This design was run with a modified .lib file in place of the original IHP SG13G2 PDK's. Gate delays, capacitances and power were changed (see the excerpt below), so these are not the results of the original IHP SG13G2. The PDK's .lef, .gds and wire RC files are unchanged.

## src/rtl/ltc2292_pkg.sv

```systemverilog
// Shared types and constants for the LTC2292 capture sequencer.
package ltc2292_pkg;

  localparam int unsigned ADC_W  = 12;
  localparam int unsigned PAIR_W = 2 * ADC_W;

  typedef struct packed {
    logic [ADC_W-1:0] a;
    logic [ADC_W-1:0] b;
  } pair_t;

  typedef logic [2:0] state_t;

  localparam state_t StShdn    = 3'd0;
  localparam state_t StWake    = 3'd1;
  localparam state_t StFlush   = 3'd2;
  localparam state_t StCapture = 3'd3;
  localparam state_t StIdle    = 3'd4;

endpackage

```

## src/rtl/ltc2292_ctrl_if.sv

```systemverilog
// Sample stream from the capture sequencer to downstream DSP/FIFO logic.
interface ltc2292_ctrl_if;
  import ltc2292_pkg::*;

  logic [PAIR_W-1:0] m_data;
  logic              m_valid;
  logic              m_ready;

  modport master (output m_data, output m_valid, input m_ready);
  modport slave  (input m_data, input m_valid, output m_ready);

endinterface

```

## src/rtl/ltc2292_out_reg.sv

```systemverilog
// Single-entry valid/ready output register; a sample offered while the entry is
// held and not accepted is dropped and flagged in a sticky overflow bit.
module ltc2292_out_reg
  import ltc2292_pkg::*;
(
  input  logic              clk,
  input  logic              rst_n,
  input  logic              take,
  input  pair_t             din,
  input  logic              clr_ovf,
  input  logic              m_ready,
  output logic              m_valid,
  output logic [PAIR_W-1:0] m_data,
  output logic              overflow
);

  logic              valid_q;
  logic [PAIR_W-1:0] data_q;
  logic              ovf_q;
  logic              load;

  assign load = take && (!valid_q || m_ready);

  always_ff @(posedge clk) begin
    if (!rst_n) begin
      valid_q <= 1'b0;
      data_q  <= '0;
      ovf_q   <= 1'b0;
    end else begin
      if (load) begin
        valid_q <= 1'b1;
        data_q  <= din;
      end else if (m_ready) begin
        valid_q <= 1'b0;
      end
      // A drop coinciding with a new start still records the loss.
      if (take && !load) begin
        ovf_q <= 1'b1;
      end else if (clr_ovf) begin
        ovf_q <= 1'b0;
      end
    end
  end

  assign m_valid  = valid_q;
  assign m_data   = data_q;
  assign overflow = ovf_q;

endmodule

```

## src/rtl/ltc2292_ctrl.sv

```systemverilog
// LTC2292 capture sequencer: power/OE sequencing, pipeline flush, counted capture.
// Optional test pattern source enabled by defining LTC2292_CTRL_TESTPAT_EN.
module ltc2292_ctrl
  import ltc2292_pkg::*;
#(
  parameter int unsigned WAKE_CYCLES  = 4096,
  parameter int unsigned PIPE_CYCLES  = 8,
  parameter int unsigned IDLE_TIMEOUT = 65535,
  parameter int unsigned SAMP_W       = 16
) (
  input  logic              clk,
  input  logic              rst_n,
  input  logic [ADC_W-1:0]  adc_dao,
  input  logic [ADC_W-1:0]  adc_dbo,
  output logic              adc_shdn,
  output logic              adc_oe_n,
  input  logic              start,
  input  logic              stop,
  input  logic [SAMP_W-1:0] num_samples,
`ifdef LTC2292_CTRL_TESTPAT_EN
  input  logic              testpat,
`endif
  output logic              busy,
  output logic              done,
  output logic              overflow,
  ltc2292_ctrl_if.master    m_if
);

  localparam int unsigned WakeLast = (WAKE_CYCLES > 0) ? WAKE_CYCLES - 1 : 0;
  localparam int unsigned PipeLast = (PIPE_CYCLES > 0) ? PIPE_CYCLES - 1 : 0;
  localparam int unsigned IdleLast = (IDLE_TIMEOUT > 0) ? IDLE_TIMEOUT - 1 : 0;

  state_t            state_q, state_d;
  logic [31:0]       timer_q, timer_d;
  logic [SAMP_W-1:0] scnt_q, scnt_d, scnt_inc;
  logic [SAMP_W-1:0] num_q, num_d;
  logic              done_q, done_d;
  logic              take_q, take_d;
  pair_t             pair_q, pair_d;
  pair_t             adc_pair;
  logic              accept;

`ifdef LTC2292_CTRL_TESTPAT_EN
  logic tp_q;

  always_ff @(posedge clk) begin
    if (!rst_n) begin
      tp_q <= 1'b0;
    end else if (accept) begin
      tp_q <= testpat;
    end
  end

  always_comb begin
    if (tp_q) begin
      adc_pair.a = ADC_W'(scnt_q);
      adc_pair.b = ~ADC_W'(scnt_q);
    end else begin
      adc_pair.a = adc_dao;
      adc_pair.b = adc_dbo;
    end
  end
`else
  assign adc_pair = '{a: adc_dao, b: adc_dbo};
`endif

  assign scnt_inc = scnt_q + SAMP_W'(1);

  always_comb begin
    state_d = state_q;
    timer_d = timer_q;
    scnt_d  = scnt_q;
    num_d   = num_q;
    done_d  = 1'b0;
    take_d  = 1'b0;
    pair_d  = pair_q;
    accept  = 1'b0;
    case (state_q)
      StShdn: begin
        if (start && !stop) begin
          accept  = 1'b1;
          state_d = StWake;
          timer_d = '0;
        end
      end
      StWake: begin
        if (stop) begin
          state_d = StShdn;
          done_d  = 1'b1;
        end else if (timer_q == WakeLast) begin
          state_d = (PIPE_CYCLES == 0) ? StCapture : StFlush;
          timer_d = '0;
          scnt_d  = '0;
        end else begin
          timer_d = timer_q + 32'd1;
        end
      end
      StFlush: begin
        if (stop) begin
          state_d = StShdn;
          done_d  = 1'b1;
        end else if (timer_q == PipeLast) begin
          state_d = StCapture;
          scnt_d  = '0;
        end else begin
          timer_d = timer_q + 32'd1;
        end
      end
      StCapture: begin
        if (stop) begin
          state_d = StIdle;
          done_d  = 1'b1;
          timer_d = '0;
        end else begin
          // Counter advances even if the output register drops this pair.
          take_d = 1'b1;
          pair_d = adc_pair;
          scnt_d = scnt_inc;
          if ((num_q != '0) && (scnt_inc == num_q)) begin
            state_d = StIdle;
            done_d  = 1'b1;
            timer_d = '0;
          end
        end
      end
      StIdle: begin
        if (start && !stop) begin
          accept  = 1'b1;
          state_d = StCapture;
          scnt_d  = '0;
        end else if ((IDLE_TIMEOUT != 0) && (timer_q == IdleLast)) begin
          state_d = StShdn;
        end else begin
          timer_d = timer_q + 32'd1;
        end
      end
      default: state_d = StShdn;
    endcase
    if (accept) begin
      num_d = num_samples;
    end
  end

  always_ff @(posedge clk) begin
    if (!rst_n) begin
      state_q <= StShdn;
      timer_q <= '0;
      scnt_q  <= '0;
      num_q   <= '0;
      done_q  <= 1'b0;
      take_q  <= 1'b0;
      pair_q  <= '0;
    end else begin
      state_q <= state_d;
      timer_q <= timer_d;
      scnt_q  <= scnt_d;
      num_q   <= num_d;
      done_q  <= done_d;
      take_q  <= take_d;
      pair_q  <= pair_d;
    end
  end

  assign adc_shdn = (state_q == StShdn);
  assign adc_oe_n = (state_q == StShdn) || (state_q == StWake);
  assign busy     = (state_q == StWake) || (state_q == StFlush) || (state_q == StCapture);
  assign done     = done_q;

  ltc2292_out_reg u_out_reg (
    .clk      (clk),
    .rst_n    (rst_n),
    .take     (take_q),
    .din      (pair_q),
    .clr_ovf  (accept),
    .m_ready  (m_if.m_ready),
    .m_valid  (m_if.m_valid),
    .m_data   (m_if.m_data),
    .overflow (overflow)
  );

endmodule

```

## src/flat_wrapper.sv

```systemverilog
// flat-port wrapper written by rule: the top's interface ports become plain ports
module ltc2292_ctrl_flat import ltc2292_pkg::*;
#(
  parameter int unsigned WAKE_CYCLES  = 4096,
  parameter int unsigned PIPE_CYCLES  = 8,
  parameter int unsigned IDLE_TIMEOUT = 65535,
  parameter int unsigned SAMP_W       = 16
)
  (clk, rst_n, adc_dao, adc_dbo, adc_shdn, adc_oe_n, start, stop, num_samples, busy, done, overflow, m_if_m_data, m_if_m_valid, m_if_m_ready);
  ltc2292_ctrl_if m_if_i ();
  input  logic clk;
  input  logic rst_n;
  input  logic [ADC_W-1:0] adc_dao;
  input  logic [ADC_W-1:0] adc_dbo;
  output logic adc_shdn;
  output logic adc_oe_n;
  input  logic start;
  input  logic stop;
  input  logic [SAMP_W-1:0] num_samples;
  output logic busy;
  output logic done;
  output logic overflow;
  output wire logic [$bits(m_if_i.m_data)-1:0] m_if_m_data;
  output wire logic [$bits(m_if_i.m_valid)-1:0] m_if_m_valid;
  input wire logic [$bits(m_if_i.m_ready)-1:0] m_if_m_ready;
  assign m_if_m_data = m_if_i.m_data;
  assign m_if_m_valid = m_if_i.m_valid;
  assign m_if_i.m_ready = m_if_m_ready;
  ltc2292_ctrl #(.WAKE_CYCLES(WAKE_CYCLES), .PIPE_CYCLES(PIPE_CYCLES), .IDLE_TIMEOUT(IDLE_TIMEOUT), .SAMP_W(SAMP_W)) u_core (.clk(clk), .rst_n(rst_n), .adc_dao(adc_dao), .adc_dbo(adc_dbo), .adc_shdn(adc_shdn), .adc_oe_n(adc_oe_n), .start(start), .stop(stop), .num_samples(num_samples), .busy(busy), .done(done), .overflow(overflow), .m_if(m_if_i));
endmodule
```

## config.mk

```make
export PLATFORM = ihp-sg13g2
export DESIGN_NAME = ltc2292_ctrl_flat
export DESIGN_NICKNAME = d
export VERILOG_FILES = /design/src/rtl/ltc2292_pkg.sv /design/src/rtl/ltc2292_ctrl_if.sv /design/src/rtl/ltc2292_out_reg.sv /design/src/rtl/ltc2292_ctrl.sv /design/src/flat_wrapper.sv
export SDC_FILE = /design/constraint.sdc
export NUM_CORES = 1
export LEC_CHECK = 0
export ABC_AREA = 1
export BUFFER_PORTS_ARGS = -buffer_cell sg13g2_buf_2
export CORE_AREA = 25 25 176 179
export DETAILED_ROUTE_END_ITERATION = 16
export DIE_AREA = 0 0 201 204
export GPL_ROUTABILITY_DRIVEN = 0
export GPL_TIMING_DRIVEN = 0
export LIB_FILES = /design/modified/sg13g2_stdcell_typ_1p20V_25C.lib
export PLACE_DENSITY = 0.77
export SYNTH_ARGS = -nofsm -noshare
export SYNTH_HDL_FRONTEND = slang
export SYNTH_SLANG_ARGS = --single-unit
```

## constraint.sdc

```tcl
create_clock -name clk -period 2 [get_ports clk]
set_clock_uncertainty 0.2 [all_clocks]
set_input_delay 0.4 -clock clk [delete_from_list [all_inputs] [get_ports clk]]
set_output_delay 0.4 -clock clk [all_outputs]
set_load 0.01 [all_outputs]
```

## ihp-sg13g2_excerpts/config.mk

```make
# Some lines of ihp-sg13g2/config.mk
# The design's config.mk overrides what is set with ?=.
export DONT_USE_CELLS += \
sg13g2_lgcp_1 \
sg13g2_sighold \
sg13g2_slgcp_1 \
sg13g2_dfrbp_2
export MIN_ROUTING_LAYER    ?= Metal2
export MAX_ROUTING_LAYER    ?= Metal5
```

## ihp-sg13g2_excerpts/tech.lef

```lef
# Some lines of ihp-sg13g2/lef/sg13g2_tech.lef
LAYER Metal1
  TYPE ROUTING ;
  DIRECTION HORIZONTAL ;
  PITCH 0.42 ;
  WIDTH 0.16 ;
END Metal1
LAYER Metal2
  TYPE ROUTING ;
  DIRECTION VERTICAL ;
  PITCH 0.48 ;
  WIDTH 0.20 ;
END Metal2
LAYER Metal3
  TYPE ROUTING ;
  DIRECTION HORIZONTAL ;
  PITCH 0.42 ;
  WIDTH 0.20 ;
END Metal3
LAYER Metal4
  TYPE ROUTING ;
  DIRECTION VERTICAL ;
  PITCH 0.48 ;
  WIDTH 0.20 ;
END Metal4
LAYER Metal5
  TYPE ROUTING ;
  DIRECTION HORIZONTAL ;
  PITCH 0.42 ;
  WIDTH 0.20 ;
END Metal5
# Some lines of ihp-sg13g2/lef/sg13g2_stdcell.lef
SITE CoreSite
  CLASS CORE ;
  SIZE 0.48 BY 3.78 ;
END CoreSite
```

## ihp-sg13g2_excerpts/setRC.tcl

```tcl
# Some lines of ihp-sg13g2/setRC.tcl
# kohm/um and pF/um, for estimates until the routed wires are extracted.
set_layer_rc -layer Metal2 -resistance 2.53519E-03 -capacitance 1.69121E-04
set_layer_rc -layer Metal3 -resistance 1.54329E-03 -capacitance 1.82832E-04
set_layer_rc -layer Metal4 -resistance 6.31424E-04 -capacitance 1.66454E-04
set_layer_rc -layer Metal5 -resistance 6.84051E-04 -capacitance 8.57431E-05
set_wire_rc -signal -resistance 2.07259E-03 -capacitance 1.73072E-04
set_wire_rc -clock -resistance 2.48603E-03 -capacitance 1.44812E-04
```

## ihp-sg13g2_excerpts/modified/cells.lib

```liberty
/* modified .lib: these are not the original PDK's values */
/* An excerpt, not the whole library; the values are the modified ones that the flow read. Cells:
   for some kinds of gate, the type with the most instances after synthesis. Some cells of the worst
   setup path after synthesis are included. Some of that path's arcs have their delay table, with
   only the index points near the path's slews and loads. Where several tables fit an arc's edges,
   the slowest sets its delay; tables that set no delay on this path are left out. The other tables
   are samples, cut to their first index points. Everything else is left out. */
/* /design/modified/sg13g2_stdcell_typ_1p20V_25C.lib (modified) */
library (sg13g2_stdcell_typ_1p20V_25C) {
  delay_model : table_lookup;
  capacitive_load_unit (1,pf);
  leakage_power_unit : "1pW";
  time_unit : "1ns";
  voltage_unit : "1V";
  nom_voltage : 1.2;
  power_lut_template (POWER_7x7ds1) {
    variable_1 : input_transition_time;
    variable_2 : total_output_net_capacitance;
  }
  lu_table_template (TIMING_DELAY_7x7ds1) {
    variable_1 : input_net_transition;
    variable_2 : total_output_net_capacitance;
  }
  power_lut_template (passive_POWER_7x1ds1) {
    variable_1 : input_transition_time;
  }
  cell (sg13g2_a21oi_1) {
    area : 9.072;
    cell_leakage_power : 143.096;
    pin (Y) {
      direction : "output";
      function : "!((A1*A2)+B1)";
    }
    pin (A1) {
      direction : "input";
      capacitance : 0.00265225;
    }
    pin (A2) {
      direction : "input";
      capacitance : 0.00268355;
    }
    pin (B1) {
      direction : "input";
      capacitance : 0.0025329;
    }
  }
  cell (sg13g2_a21oi_2) {
    area : 14.5152;
    pin (Y) {
      direction : "output";
      function : "!((A1*A2)+B1)";
      timing () {
        related_pin : "A2";
        timing_sense : negative_unate;
        timing_type : combinational;
        cell_rise (TIMING_DELAY_7x7ds1) {
          index_1 ("0.0186, 0.0966, 0.174");
          index_2 ("0.001, 0.0468");
          values ( \
            "0.0392665, 0.143007", \
            "0.0604824, 0.168519", \
            "0.072792, 0.189952" \
          );
        }
      }
    }
    pin (A1) {
      direction : "input";
      capacitance : 0.00511548;
    }
    pin (A2) {
      direction : "input";
      capacitance : 0.00535065;
    }
    pin (B1) {
      direction : "input";
      capacitance : 0.0049633;
    }
  }
  cell (sg13g2_and3_1) {
    area : 12.7008;
    cell_leakage_power : 134.929;
    pin (X) {
      direction : "output";
      function : "(A*B*C)";
      timing () {
        related_pin : "A";
        timing_sense : positive_unate;
        timing_type : combinational;
        cell_rise (TIMING_DELAY_7x7ds1) {
          index_1 ("0.0186, 0.0966");
          index_2 ("0.001, 0.0234, 0.039");
          values ( \
            "0.109678, 0.20192, 0.255555", \
            "0.148474, 0.241338, 0.295324" \
          );
        }
      }
    }
    pin (A) {
      direction : "input";
      capacitance : 0.00205393;
    }
    pin (B) {
      direction : "input";
      capacitance : 0.00203667;
    }
    pin (C) {
      direction : "input";
      capacitance : 0.00204321;
    }
  }
  cell (sg13g2_buf_1) {
    area : 7.2576;
    cell_leakage_power : 100.388;
    pin (X) {
      direction : "output";
      function : "A";
    }
    pin (A) {
      direction : "input";
      capacitance : 0.00205968;
    }
  }
  cell (sg13g2_buf_8) {
    area : 23.5872;
    pin (X) {
      direction : "output";
      function : "A";
      timing () {
        related_pin : "A";
        timing_sense : positive_unate;
        timing_type : combinational;
        cell_rise (TIMING_DELAY_7x7ds1) {
          index_1 ("0.0966, 0.174, 0.3294");
          index_2 ("0.001, 0.1872");
          values ( \
            "0.101173, 0.181111", \
            "0.127738, 0.209796", \
            "0.166152, 0.25303" \
          );
        }
      }
    }
    pin (A) {
      direction : "input";
      capacitance : 0.00779486;
    }
  }
  cell (sg13g2_dfrbpq_1) {
    area : 48.9888;
    cell_leakage_power : 398.202;
    pin (Q) {
      direction : "output";
      function : "IQ";
      timing () {
        related_pin : "CLK";
        timing_sense : non_unate;
        timing_type : rising_edge;
        cell_rise (TIMING_DELAY_7x7ds1) {
          index_1 ("0.0186, 0.0966");
          index_2 ("0.001, 0.0234");
          values ( \
            "0.137555, 0.194969", \
            "0.170617, 0.228538" \
          );
        }
      }
    }
    pin (CLK) {
      direction : "input";
      capacitance : 0.00318513;
      internal_power () {
        rise_power (passive_POWER_7x1ds1) {
          index_1 ("0.0186, 0.0966, 0.174");
          values ( \
            "0.013919, 0.0134322, 0.0134655" \
          );
        }
      }
    }
    pin (D) {
      direction : "input";
      capacitance : 0.00163256;
    }
    pin (RESET_B) {
      direction : "input";
      capacitance : 0.00584966;
    }
    ff (IQ,IQN) {
      clear : "RESET_B'";
      clocked_on : "CLK";
      next_state : "D";
    }
  }
  cell (sg13g2_inv_1) {
    area : 5.4432;
    cell_leakage_power : 58.593;
    pin (Y) {
      direction : "output";
      function : "!(A)";
      timing () {
        related_pin : "A";
        timing_sense : negative_unate;
        timing_type : combinational;
        cell_rise (TIMING_DELAY_7x7ds1) {
          index_1 ("0.0186, 0.0966, 0.174");
          index_2 ("0.001, 0.0234");
          values ( \
            "0.0180969, 0.0747093", \
            "0.0350534, 0.112094", \
            "0.0435242, 0.141706" \
          );
        }
      }
      internal_power () {
        related_pin : "A";
        rise_power (POWER_7x7ds1) {
          index_1 ("0.0186, 0.0966");
          index_2 ("0.001, 0.0234");
          values ( \
            "0.00115396, 0.00148392", \
            "0.00115362, 0.00130025" \
          );
        }
      }
    }
    pin (A) {
      direction : "input";
      capacitance : 0.00289612;
    }
  }
  cell (sg13g2_nand2_1) {
    area : 7.2576;
    cell_leakage_power : 64.184;
    pin (Y) {
      direction : "output";
      function : "!(A*B)";
    }
    pin (A) {
      direction : "input";
      capacitance : 0.00251076;
    }
    pin (B) {
      direction : "input";
      capacitance : 0.00259096;
    }
  }
  cell (sg13g2_nand2_2) {
    area : 10.8864;
    pin (Y) {
      direction : "output";
      function : "!(A*B)";
      timing () {
        related_pin : "A";
        timing_sense : negative_unate;
        timing_type : combinational;
        cell_fall (TIMING_DELAY_7x7ds1) {
          index_1 ("0.0186, 0.0966");
          index_2 ("0.001, 0.0468");
          values ( \
            "0.0308125, 0.142621", \
            "0.0540173, 0.188572" \
          );
        }
      }
    }
    pin (A) {
      direction : "input";
      capacitance : 0.00486471;
    }
    pin (B) {
      direction : "input";
      capacitance : 0.00497042;
    }
  }
  cell (sg13g2_nand3_1) {
    area : 9.072;
    pin (Y) {
      direction : "output";
      function : "!(A*B*C)";
      timing () {
        related_pin : "A";
        timing_sense : negative_unate;
        timing_type : combinational;
        cell_fall (TIMING_DELAY_7x7ds1) {
          index_1 ("0.0186, 0.0966");
          index_2 ("0.001, 0.0234");
          values ( \
            "0.0487619, 0.20007", \
            "0.0770569, 0.24096" \
          );
        }
      }
    }
    pin (A) {
      direction : "input";
      capacitance : 0.0025054;
    }
    pin (B) {
      direction : "input";
      capacitance : 0.00261826;
    }
    pin (C) {
      direction : "input";
      capacitance : 0.00259188;
    }
  }
  cell (sg13g2_nor2_1) {
    area : 7.2576;
    cell_leakage_power : 87.8989;
    pin (Y) {
      direction : "output";
      function : "!(A+B)";
      timing () {
        related_pin : "B";
        timing_sense : negative_unate;
        timing_type : combinational;
        cell_rise (TIMING_DELAY_7x7ds1) {
          index_1 ("0.0186, 0.0966");
          index_2 ("0.001, 0.0234");
          values ( \
            "0.0304816, 0.14438", \
            "0.0501537, 0.174742" \
          );
        }
      }
      internal_power () {
        related_pin : "B";
        rise_power (POWER_7x7ds1) {
          index_1 ("0.0186, 0.0966");
          index_2 ("0.001, 0.0234, 0.039");
          values ( \
            "0.0029629, 0.00351708, 0.00352041", \
            "0.00285225, 0.00318111, 0.00322822" \
          );
        }
      }
    }
    pin (A) {
      direction : "input";
      capacitance : 0.0031319;
    }
    pin (B) {
      direction : "input";
      capacitance : 0.00300663;
    }
  }
  cell (sg13g2_o21ai_1) {
    area : 9.072;
    cell_leakage_power : 112.71;
    pin (Y) {
      direction : "output";
      function : "!((A1+A2)*B1)";
      timing () {
        related_pin : "A1";
        timing_sense : negative_unate;
        timing_type : combinational;
        cell_rise (TIMING_DELAY_7x7ds1) {
          index_1 ("0.0186, 0.0966, 0.174");
          index_2 ("0.001, 0.0234, 0.039");
          values ( \
            "0.0588205, 0.196792, 0.291266", \
            "0.0839065, 0.225308, 0.320031", \
            "0.100218, 0.249713, 0.344783" \
          );
        }
      }
    }
    pin (A1) {
      direction : "input";
      capacitance : 0.00306811;
    }
    pin (A2) {
      direction : "input";
      capacitance : 0.00303995;
    }
    pin (B1) {
      direction : "input";
      capacitance : 0.00292076;
    }
  }
  cell (sg13g2_tiehi) {
    area : 7.2576;
    cell_leakage_power : 69.6793;
    pin (L_HI) {
      direction : "output";
      function : "1";
    }
  }
  cell (sg13g2_xnor2_1) {
    area : 14.5152;
    cell_leakage_power : 188.924;
    pin (Y) {
      direction : "output";
      function : "!(A^B)";
      timing () {
        related_pin : "B";
        timing_sense : positive_unate;
        timing_type : combinational;
        when : "A";
        cell_rise (TIMING_DELAY_7x7ds1) {
          index_1 ("0.0186, 0.0966, 0.174");
          index_2 ("0.001, 0.0234, 0.039");
          values ( \
            "0.0510539, 0.101172, 0.133278", \
            "0.0752483, 0.126497, 0.158901", \
            "0.0912593, 0.143178, 0.175738" \
          );
        }
      }
      timing () {
        related_pin : "B";
        timing_sense : non_unate;
        timing_type : combinational;
        cell_rise (TIMING_DELAY_7x7ds1) {
          index_1 ("0.0186, 0.0966");
          index_2 ("0.001, 0.0234");
          values ( \
            "0.035355, 0.135158", \
            "0.0565793, 0.162167" \
          );
        }
      }
    }
    pin (A) {
      direction : "input";
      capacitance : 0.00500339;
    }
    pin (B) {
      direction : "input";
      capacitance : 0.0045286;
    }
  }
}
```

(results with the modified .lib)
; Use of the excerpt's cells after synthesis
[synth_cells_by_type]
columns = cell, count, total_area_um2
row1 = nor2_1, 158, 1146.7
row2 = dfrbpq_1, 119, 5829.7
row3 = inv_1, 104, 566.1
row4 = a21oi_1, 59, 535.2
row5 = o21ai_1, 52, 471.7
row6 = buf_1, 40, 290.3
row7 = xnor2_1, 25, 362.9
row8 = nand2_1, 20, 145.2
row9 = nand3_1, 15, 136.1
row10 = nand2_2, 12, 130.6
row11 = buf_8, 4, 94.3
row12 = a21oi_2, 4, 58.1
row13 = and3_1, 1, 12.7
row14 = tiehi, 1, 7.3
row15 = other types (13), 191, 2122.3
row16 = total, 805, 11909.2

; Cell delays on the worst setup path before layout
; OpenSTA, ideal clock, no wires.
[synth_launch]
path_kind = register to register
launch_clk_at_ns = 0.0000
[synth_arcs]
columns = cell, arc, edge_in_out, input_transition_ns, fanout, load_cap_pF, cell_delay_ns
row1 = dfrbpq_1, CLK->Q, rise->rise, 0.0000, 5, 0.0206, 0.1798
row2 = nand2_2, A->Y, rise->fall, 0.0814, 4, 0.0185, 0.0992
row3 = nor3_2, C->Y, fall->rise, 0.0834, 2, 0.0071, 0.0807
row4 = nand3_1, A->Y, rise->fall, 0.0773, 2, 0.0101, 0.1352
row5 = nor3_2, C->Y, fall->rise, 0.1253, 3, 0.0096, 0.0999
row6 = nand3_1, A->Y, rise->fall, 0.0952, 2, 0.0085, 0.1313
row7 = nor3_2, C->Y, fall->rise, 0.1148, 2, 0.0095, 0.0973
row8 = nand2_2, A->Y, rise->fall, 0.0932, 2, 0.0101, 0.0795
row9 = xnor2_1, B->Y, fall->rise, 0.0606, 2, 0.0073, 0.0758
row10 = xnor2_1, B->Y, rise->rise, 0.0716, 1, 0.0027, 0.0713
row11 = nand2_1, B->Y, rise->fall, 0.0460, 1, 0.0029, 0.0578
row12 = nor2_1, B->Y, fall->rise, 0.0382, 2, 0.0077, 0.0703
row13 = a21oi_2, A1->Y, rise->fall, 0.0724, 1, 0.0077, 0.0545
row14 = buf_8, A->X, fall->fall, 0.0391, 9, 0.0281, 0.0890
row15 = nor2_2, B->Y, fall->rise, 0.0289, 5, 0.0315, 0.1097
row16 = buf_8, A->X, rise->rise, 0.1267, 10, 0.0383, 0.1277
row17 = nand2_2, A->Y, rise->fall, 0.0400, 1, 0.0053, 0.0482
row18 = a21oi_2, A2->Y, fall->rise, 0.0361, 1, 0.0016, 0.0454
[synth_capture]
arrival_ns = 1.6527
required_ns = 1.6931
slack_ns = 0.0405

(results with the modified .lib)
==> flow_results.xml <==
<?xml version="1.0" encoding="UTF-8"?>
<metrics>
  <group name="outcome">
    <metric name="run_status" unit="">complete, but fails checks</metric>
    <metric name="failed_checks" unit="">fanout limit, setup timing</metric>
  </group>
  <group name="die">
    <metric name="io_pins" unit="">75</metric>
    <metric name="core_area" unit="um2">22700</metric>
    <metric name="die_boundary_height" unit="um">204</metric>
    <metric name="n_tap_cell" unit="">0</metric>
    <metric name="die_x" unit="um">201</metric>
    <metric name="placement_rows" unit="">40</metric>
    <metric name="fp.dieArea" unit="um2">41000</metric>
    <metric name="initial_core_util" unit="">0.524</metric>
  </group>
  <group name="grt">
    <metric name="grt_pass1_wl" unit="um">41900</metric>
    <metric name="grt_most_used_layer" unit="">Metal2</metric>
    <metric name="grt_pass1_vias" unit="">6294</metric>
    <metric name="grt.metal2_usage" unit="">0.228</metric>
    <metric name="grt_use_metal4" unit="">0</metric>
    <metric name="grt.overflow.total" unit="">0</metric>
    <metric name="number_of_antenna_violations_at_the_first_check_in_global_routing" unit="">0</metric>
    <metric name="grt_max_degree" unit="">17</metric>
    <metric name="groute.layer.metal3.usage" unit="">0.131</metric>
    <metric name="grt.total_usage" unit="">0.0875</metric>
  </group>
  <group name="cts">
    <metric name="cts_tree" unit="">built</metric>
    <metric name="clk_pin_slew" unit="ns">0.03</metric>
    <metric name="clk_root_buffer_cell" unit="">buf_8</metric>
    <metric name="insertion_delay_to_the_later_sink_of_the_worst_skew_pair" unit="ns">0.38</metric>
    <metric name="clock_sinks" unit="">119</metric>
    <metric name="cts-root-to-sink-buffers" unit="">3</metric>
    <metric name="numCtsBuffers" unit="">49</metric>
    <metric name="ctsHtreeMaxLevel" unit="">5</metric>
  </group>
  <group name="timing">
    <metric name="worst_slew_pin_slew" unit="ns">0.298</metric>
    <metric name="rsz_0062_raised_after_global_routing" unit="">yes</metric>
    <metric name="final.hold.worst_slack" unit="ns">0.0176</metric>
    <metric name="final.period_utilization" unit="">1.12</metric>
    <metric name="max_freq" unit="MHz">446</metric>
    <metric name="report.final.slew_viol_count" unit="">0</metric>
    <metric name="final.setup.worst_slack" unit="ns">-0.243</metric>
    <metric name="number_of_max_fanout_violations_in_the_final_report" unit="">1</metric>
    <metric name="max_slew_margin" unit="">0.881</metric>
    <metric name="timing.final.crit_period" unit="ns">2.24</metric>
    <metric name="final-setup-viol-count" unit="">36</metric>
    <metric name="hold_violations" unit="">0</metric>
  </group>
  <group name="setup_path">
    <metric name="worstSetupEndpointType" unit="">flip-flop</metric>
    <metric name="cp_max_fanout" unit="">5</metric>
    <metric name="start_kind" unit="">flip-flop</metric>
    <metric name="cp_data_required_time" unit="ns">2.07</metric>
    <metric name="critical_path_arrival" unit="ns">2.32</metric>
    <metric name="critPathKind" unit="">flip-flop to flip-flop</metric>
  </group>
  <group name="synth">
    <metric name="ys_seq_area_frac" unit="">0.490</metric>
    <metric name="top_area_cell_type_share_of_the_netlist_area" unit="">0.490</metric>
    <metric name="syn-cell-area" unit="um2">11900</metric>
    <metric name="yosys.cell_count.top_type" unit="">nor2_1</metric>
    <metric name="synth_flop_cell" unit="">dfrbpq_1</metric>
    <metric name="yosysUniqueCellTypes" unit="">27</metric>
    <metric name="synth_top_cells_by_area" unit="">dfrbpq_1, nor2_1, nor3_1</metric>
    <metric name="syn_avg_cell_area" unit="um2">14.8</metric>
    <metric name="synth_commonest_cells" unit="">nor2_1, dfrbpq_1, inv_1</metric>
    <metric name="ys_warn_count" unit="">1</metric>
    <metric name="synth_seq_cells" unit="">119</metric>
    <metric name="synth.largest_area_cell" unit="">dfrbpq_1</metric>
    <metric name="synth_cells" unit="">805</metric>
  </group>
  <group name="layout">
    <metric name="areaGrowthSynthToFinish" unit="%">40.1</metric>
    <metric name="instances_no_fill" unit="">1168</metric>
    <metric name="ff_latch_area" unit="um2">5840</metric>
    <metric name="drive_above_1_share" unit="">0.229</metric>
    <metric name="multiInputGateArea" unit="um2">5320</metric>
    <metric name="final.fill_count" unit="">911</metric>
    <metric name="antenna_cells_inserted" unit="">0</metric>
    <metric name="nets" unit="">1206</metric>
    <metric name="utilization" unit="">0.734</metric>
  </group>
  <group name="detailed_routing">
    <metric name="drt-vias-per-instance" unit="">5.66</metric>
    <metric name="detailroute.via_count" unit="">6615</metric>
    <metric name="drt-total-wl" unit="um">28100</metric>
    <metric name="detail-route-antenna-nets" unit="">0</metric>
    <metric name="total_drc_errors_in_the_routed_layout" unit="">0</metric>
    <metric name="dr.pass1.iters" unit="">5</metric>
    <metric name="initial_drc_count" unit="">465</metric>
    <metric name="post_drt_wl_per_cell" unit="um">24.0</metric>
  </group>
  <group name="pwr">
    <metric name="p_per_area" unit="nW/um2">706</metric>
    <metric name="p_leak" unit="nW">561</metric>
    <metric name="power.ir.vdd_worst" unit="mV">19.1</metric>
  </group>
  <group name="hold_path">
    <metric name="worst_hold_path_type" unit="">input port to flip-flop</metric>
  </group>
  <group name="place">
    <metric name="placed_cells" unit="">1036</metric>
    <metric name="port-buffer-count" unit="">72</metric>
    <metric name="place.detailed.hpwl" unit="um">18500</metric>
  </group>
  <group name="run">
    <metric name="max-cap-violations" unit="">0</metric>
  </group>
</metrics>
==> per-layer routing <==
layer | routed length, um | part of all wire | vias to the layer above
Metal3 | 11400 | 0.41 | 254
Metal2 | 15200 | 0.54 | 2997
Metal5 | 10 | 0.00036 | -
Metal4 | 1500 | 0.054 | 2
Metal1 | - | - | 3362
==> cell families (layout without fill, tap and decap cells) <==
| kind of cell | Yosys count | count (layout) | share of synthesized area |
|---|---|---|---|
| AND/OR/NAND/NOR | 375 | 375 | 0.289 |
| flip-flops | 119 | 119 | 0.490 |
| other | 1 | 119 | 0.000609 |
| XOR/XNOR | 27 | 27 | 0.0329 |
| buffers and inverters | 152 | 397 | 0.0833 |
| AO/OA/AOI/OAI | 131 | 131 | 0.105 |
==> critical path: stages (launching register included) <==
cell and delay (ns):
dfrbpq_2 0.17, nand2_2 0.09, buf_2 0.11, nor4_2 0.10, nand3_1 0.19, nor4_2 0.12
nand3_1 0.15, nor3_2 0.08, xnor2_1 0.10, xnor2_1 0.09, nand2_2 0.06, nor2_2 0.06
a21oi_2 0.07, buf_8 0.10, nor2_2 0.11, buf_2 0.13, buf_8 0.08, nand2_2 0.07
a21oi_2 0.05
==> flip-flops by register name (all words and copies together) (netlist names) <==
| register | count |
|---|---|
| u_core.u_out_reg.m_data | 24 |
| u_core.pair_q | 24 |
| u_core.state_q | 3 |
| u_core.take_q | 1 |
| u_core.num_q | 16 |
| u_core.timer_q | 32 |
| u_core.u_out_reg.m_valid | 1 |
| u_core.scnt_q | 16 |
| u_core.done | 1 |
| u_core.u_out_reg.overflow | 1 |
==> power breakdown <==
group | total, mW | switching, mW | internal, mW
sequential | 4.86 | 0.201 | 4.66
clock | 4.00 | 0.968 | 3.03
combinational | 2.92 | 1.43 | 1.49
total | 11.8 | 2.60 | 9.18
==> final timing paths <==
path / endpoint / start / slack, ns / cells past startpoint
worst max-delay path: u_core.timer_q[31] / u_core.scnt_q[1] / -0.24 / 18
worst min-delay path: u_core.pair_q[21] / adc_dao[9] / 0.02 / 3
worst max register to register: u_core.timer_q[31] / u_core.scnt_q[1] / -0.24 / 18
worst min register to register: u_core.u_out_reg.m_data[16] / u_core.pair_q[16] / 0.04 / 2
==> layout by cell type (no fill, tap or decap), types with 20 or more instances in the layout <==
| cell type | count |
|---|---|
| dlygate4sd3_1 | 31 |
| nor3_1 | 81 |
| dfrbpq_1 | 116 |
| buf_2 | 79 |
| nor2_2 | 31 |
| tiehi | 119 |
| xnor2_1 | 25 |
| buf_16 | 20 |
| buf_8 | 43 |
| nor3_2 | 50 |
| inv_1 | 102 |
| o21ai_1 | 52 |
| a21oi_1 | 55 |
| buf_1 | 109 |
| nor2_1 | 131 |
==> stage by stage <==
stage                     setup WS (ns)  cell area (um2)  total power [mW]  setup TNS, ns
after floorplan                  0.0405            12800              6.44              0
after global placement           -0.196            13400              6.86          -5.49
after detailed placement         -0.677            13700              7.01         -19.61
after CTS                        -0.260            16300              11.5          -7.85
after global routing             -0.351            16700              12.2         -11.53
final                            -0.243            16700              11.8          -7.55
==> layout make-up <==
| cell class | instances | share of cell area |
|---|---|---|
| clock buffer | 58 | 0.0980 |
| sequential | 119 | 0.350 |
| tie | 119 | 0.0518 |
| multi-input combinational | 533 | 0.319 |
| timing repair buffer | 189 | 0.124 |
| inverter | 104 | 0.0342 |
| buffer | 46 | 0.0233 |
==> repair_timing <==
item	CTS	global route
gates resized for setup	59	34
pin swaps	19	27
setup endpoints to repair	35	44
setup buffers	18	29
hold buffers	31	0
hold endpoints to repair	31	0
Power figures use the tool's default switching activity.
